File: config.mk
export PLATFORM = ihp-sg13g2
export DESIGN_NAME = wb_regfile
export DESIGN_NICKNAME = d
export VERILOG_FILES = /design/src/rtl/wb_regfile_pkg.sv /design/src/rtl/wb_mux.sv /design/src/rtl/wb_regfile.sv
export SDC_FILE = /design/constraint.sdc
export NUM_CORES = 2
export LEC_CHECK = 0
export BUFFER_PORTS_ARGS = -buffer_cell sg13g2_buf_1
export CAP_MARGIN = 20
export CORE_MARGIN = 24
export CORE_UTILIZATION = 63
export CTS_CLUSTER_SIZE = 8
export DETAILED_ROUTE_END_ITERATION = 12
export PLACE_DENSITY_LB_ADDON = 0.15
export SYNTH_ARGS = -nofsm -noshare
export SYNTH_HDL_FRONTEND = slang
export SYNTH_SLANG_ARGS = --single-unit
File: constraint.sdc
create_clock -name clock -period 1.87 [get_ports clock]
set_input_delay 0.374 -clock clock [delete_from_list [all_inputs] [get_ports clock]]
set_output_delay 0.374 -clock clock [all_outputs]
set_load 0.005 [all_outputs]
File: src/rtl/wb_regfile_pkg.sv
// Shared processor constants: datapath widths, register count and the
// control-bit positions that the pipeline registers also use.
package wb_regfile_pkg;

    localparam int DATA_W   = 32;
    localparam int ADDR_W   = 5;
    localparam int NUM_REGS = 32;

    localparam int CTRL_MEMTOREG_BIT = 3;
    localparam int CTRL_REGWRITE_BIT = 6;

    // Register 0 is hard-wired to zero, so a write to it is never accepted.
    function automatic logic wb_accept(input logic we, input logic [ADDR_W-1:0] rd);
        return we && (rd != {ADDR_W{1'b0}});
    endfunction

endpackage

File: src/rtl/wb_mux.sv
// 2:1 write-back data select; also reused by the forwarding unit.
module wb_mux
    import wb_regfile_pkg::*;
#(
    parameter int W = DATA_W
) (
    input  logic         sel_i,
    input  logic [W-1:0] in0_i,
    input  logic [W-1:0] in1_i,
    output logic [W-1:0] out_o
);

    // sel_i=1 picks in1_i (load data), otherwise in0_i (ALU result).
    always_comb begin
        if (sel_i) begin
            out_o = in1_i;
        end else begin
            out_o = in0_i;
        end
    end

endmodule

File: src/rtl/wb_regfile.sv
// Flop-based register file with write-back select, write-through bypass on
// the two read ports, a registered debug port and a committed-write counter.
module wb_regfile
    import wb_regfile_pkg::*;
#(
    parameter int DATA_W   = wb_regfile_pkg::DATA_W,
    parameter int NUM_REGS = wb_regfile_pkg::NUM_REGS,
    parameter int ADDR_W   = wb_regfile_pkg::ADDR_W
) (
    input  logic              clock,
    input  logic              reset_n,
    input  logic [DATA_W-1:0] wbResult,
    input  logic [DATA_W-1:0] wbReadData,
    input  logic [ADDR_W-1:0] wbRd,
    input  logic              wbMemToReg,
    input  logic              wbRegWrite,
    input  logic [ADDR_W-1:0] rs1,
    input  logic [ADDR_W-1:0] rs2,
    output logic [DATA_W-1:0] rdata1,
    output logic [DATA_W-1:0] rdata2,
    input  logic [ADDR_W-1:0] dbgAddr,
    output logic [DATA_W-1:0] dbgData,
    output logic [15:0]       wbCount
);

    logic [DATA_W-1:0] regs_q [NUM_REGS];
    logic [DATA_W-1:0] dbg_q;
    logic [DATA_W-1:0] dbg_d;
    logic [15:0]       count_q;
    logic [15:0]       count_d;
    logic [DATA_W-1:0] wdata_s;
    logic              accept_s;
    logic              bypass_s;
    logic [DATA_W-1:0] rf_rd1_s;
    logic [DATA_W-1:0] rf_rd2_s;

    wb_mux #(.W(DATA_W)) u_wb_mux (
        .sel_i (wbMemToReg),
        .in0_i (wbResult),
        .in1_i (wbReadData),
        .out_o (wdata_s)
    );

    assign accept_s = wb_accept(wbRegWrite, wbRd);
    // Bypass is suppressed in reset so the read ports show stored contents.
    assign bypass_s = accept_s && reset_n;

    // Raw array reads with index 0 forced to zero.
    always_comb begin
        if (rs1 == {ADDR_W{1'b0}}) begin
            rf_rd1_s = {DATA_W{1'b0}};
        end else begin
            rf_rd1_s = regs_q[rs1];
        end
        if (rs2 == {ADDR_W{1'b0}}) begin
            rf_rd2_s = {DATA_W{1'b0}};
        end else begin
            rf_rd2_s = regs_q[rs2];
        end
    end

    // Read ports with write-through bypass from the write-back stage.
    always_comb begin
        if (bypass_s && (rs1 == wbRd)) begin
            rdata1 = wdata_s;
        end else begin
            rdata1 = rf_rd1_s;
        end
        if (bypass_s && (rs2 == wbRd)) begin
            rdata2 = wdata_s;
        end else begin
            rdata2 = rf_rd2_s;
        end
    end

    // Next-state for debug read (no bypass) and the write counter.
    always_comb begin
        if (dbgAddr == {ADDR_W{1'b0}}) begin
            dbg_d = {DATA_W{1'b0}};
        end else begin
            dbg_d = regs_q[dbgAddr];
        end
        if (accept_s) begin
            count_d = count_q + 16'd1;
        end else begin
            count_d = count_q;
        end
    end

    // Storage, debug register and counter; reset wins over a same-edge write.
    always_ff @(posedge clock) begin
        if (!reset_n) begin
            for (int i = 0; i < NUM_REGS; i++) begin
                regs_q[i] <= {DATA_W{1'b0}};
            end
            dbg_q   <= {DATA_W{1'b0}};
            count_q <= 16'd0;
        end else begin
            if (accept_s) begin
                regs_q[wbRd] <= wdata_s;
            end
            dbg_q   <= dbg_d;
            count_q <= count_d;
        end
    end

    assign dbgData = dbg_q;
    assign wbCount = count_q;

endmodule
==> results.cfg <==
[status]
status = finished with violations
violations = fanout limit, setup timing

[clocking]
cts_buffer_depth = 4
cts_hold_buf = 0
clkLatencyLatePin_ns = 0.43
clkSlewWorstSetupHoldPaths_ns = 0.03
root_buffer = buf_16
cts_made_buffers = 179
cts.sinks = 1040
htree_num_levels = 5
cts_tree = done

[timing]
max_freq_mhz = 420
setup_violations = 65
fin_ws_ns = -0.514
worst_slew_pin_slew_ns = 0.613
timing.slew.headroom_pct = 75.6
finalCritPeriodShare_pct = 127
drv_fanout = 1
period_minus_slack_ns = 2.38
slew_violations = 0
clock-skew-final_ns = 0.0114
rsz0062_at_grt = yes
hold_viol_final = 0

[placement]
finalWeightedCongestion = 0.586
hpwl_um = 287000
portBuffers = 199
placed_cell_area_mm2 = 0.141

[drt]
drt-initial-drc-count = 7897
via_per_inst = 7.90
wl_metal4_um = 58300
drc = 0
wl_per_cell_um = 47.4
antenna_left = 0
vias = 66300
metal3_length_um = 167000
firstDrtPassIters = 6
routed_wl_um = 398000
drt-metal2-wl_um = 169000

[floorplanning]
taps = 0
initial_utilization_pct = 63.8
io_pins = 200
core_area_mm2 = 0.188
die-area_mm2 = 0.234
rows = 114
die_w_um = 484
die_h_um = 484

[hold_path]
hold_class = reg2reg

[synthesis]
yosys_warnings = 1
ys_types = 37
netlist_area_mm2 = 0.120
yosysSeqAreaShare_pct = 42.5
synth_cells = 6036
synth-seq-cells = 1040
avgSynthCellArea_um2 = 19.8
ys.flop_type = dfrbpq_1

[power]
total_power_mw = 58.8
ir_drop_mv = 8.79
leakage_nw = 3500
powerDensity_mw_per_mm2 = 378

[global_route]
grt_antenna_before_repair = 2
grt-ovfl-total = 0
grt_max_degree = 17
grt_pass1_wl_um = 537000
grt_pass1_vias = 60400
grt.total_usage_pct = 20.3

[layout]
multi_input_area_mm2 = 0.0607
syn2layout_area_growth_pct = 30.0
drive_above_1_share_pct = 17.4
seq_area_mm2 = 0.0510
final_area_mm2 = 0.156
nFillCells = 5967
diodes = 0
fin_nets = 8478

[worst_setup_path]
path_max_fanout = 8
cp.arrival_ns = 2.01
critPathKind = in2out
start_kind = primary input
end_kind = output port
required_ns = 1.50

[flow_run]
cap_violations = 0
-- cells in the mapped netlist, types with 26 or more instances --
| cell | count | area share (%) |
|---|---|---|
| nand3_1 | 1052 | 8.0 |
| buf_8 | 33 | 0.65 |
| mux2_1 | 267 | 4.0 |
| mux4_1 | 672 | 21 |
| or2_1 | 32 | 0.24 |
| a21oi_1 | 103 | 0.78 |
| nand2_1 | 141 | 0.85 |
| a221oi_1 | 91 | 1.1 |
| nor3_1 | 121 | 0.92 |
| buf_2 | 292 | 2.2 |
| buf_1 | 306 | 1.9 |
| nor2b_1 | 109 | 0.83 |
| nand2b_1 | 85 | 0.64 |
| inv_1 | 26 | 0.12 |
| o21ai_1 | 1102 | 8.3 |
| a22oi_1 | 53 | 0.48 |
| dfrbpq_1 | 1040 | 43 |
| nor2_1 | 139 | 0.84 |
| nor4_1 | 54 | 0.49 |
| buf_4 | 195 | 2.4 |
-- placed cells by master (no fill, tap or decap), drive strengths merged --
cell type and instances:
o21ai 1102, nor3 123, nand2b 85, a21o 15, or4 6, or2 32, or3 15, a221oi 91
tiehi 1040, a22oi 53, xnor2 7, and2 23, nand3b 7, nand4 24, mux2 267, inv 27
nor2b 109, a21oi 104, xor2 12, nor2 140, and4 2, nor4 56, mux4 672, and3 1
buf 2144, nand3 1052, dfrbpq 1040, nand2 141
-- flip-flops by register name, indices dropped and copies added, names as in the netlist --
signal	flops
dbgData	32
regs_q	992
wbCount	16
-- critical path: stages --
cell	delay [ns]
buf_16	0.07
buf_16	0.09
buf_2	0.11
mux2_1	0.18
a22oi_1	0.11
a21oi_1	0.13
a221oi_1	0.14
o21ai_1	0.51
buf_8	0.21
buf_8	0.07
-- cells by family after synthesis --
| family | count (synthesis) | share of synthesized area [%] |
|---|---|---|
| simple gates | 1816 | 13.6 |
| compound gates | 1365 | 10.9 |
| flops | 1040 | 42.5 |
| mux | 939 | 25.4 |
| buf+inv | 856 | 7.32 |
| xor+xnor | 19 | 0.230 |
| other cells | 1 | 0.00606 |
-- area by class of cell --
class	instances	share of cell area (%)
Multi-Input combinational cell	4139	39.0
Sequential cell	1040	32.8
Timing Repair Buffer	1963	18.0
Clock buffer	181	5.27
Tie cell	1040	4.85
Inverter	27	0.101
-- power breakdown --
group,internal [mW],switching [mW]
combinational,3.52,3.28
sequential,30.4,0.111
clock,14.1,7.43
-- metrics by stage --
step / utilization, % / hold WS [ns] / setup TNS (ns) / instances / worst slack [ns]
3_3_place_gp: 74.9 / 0.296 / -41.58 / 8057 / -0.732
5_1_grt: 82.9 / 0.231 / -22.81 / 8390 / -0.584
4_1_cts: 81.7 / 0.220 / -16.56 / 8360 / -0.414
6_report: 82.9 / 0.311 / -18.61 / 8390 / -0.514
3_5_place_dp: 74.9 / 0.304 / -45.37 / 8058 / -0.742
2_1_floorplan: - / 0.286 / 0 / 7075 / 0.0943
-- routing by layer --
layer   vias to the layer above  part of all wire (%)  track usage [%]
Metal2                    31500                    43             47.0
Metal5                        -                  0.87            0.271
Metal4                      334                    15             4.63
Metal1                    28200                     -                -
Metal3                     6242                    42             31.2
-- path summary, 6_finish.rpt --
| check | from | cells past startpoint | to | slack [ns] |
|---|---|---|---|---|
| max | rs1[0] | 10 | rdata1[11] | -0.51 |
| min | regs_q[24][22] | 2 | regs_q[24][22] | 0.31 |
| max reg2reg | regs_q[19][31] | 6 | dbgData[31] | 0.48 |
| min reg2reg | regs_q[24][22] | 2 | regs_q[24][22] | 0.31 |
-- what timing repair did --
item | CTS | global route
endpoints found under the setup margin | 64 | 80
pin swaps | 152 | 122
setup buffers | 142 | 58
gates resized for setup | 480 | 229
Note: power is estimated with default switching activity, not from simulation.
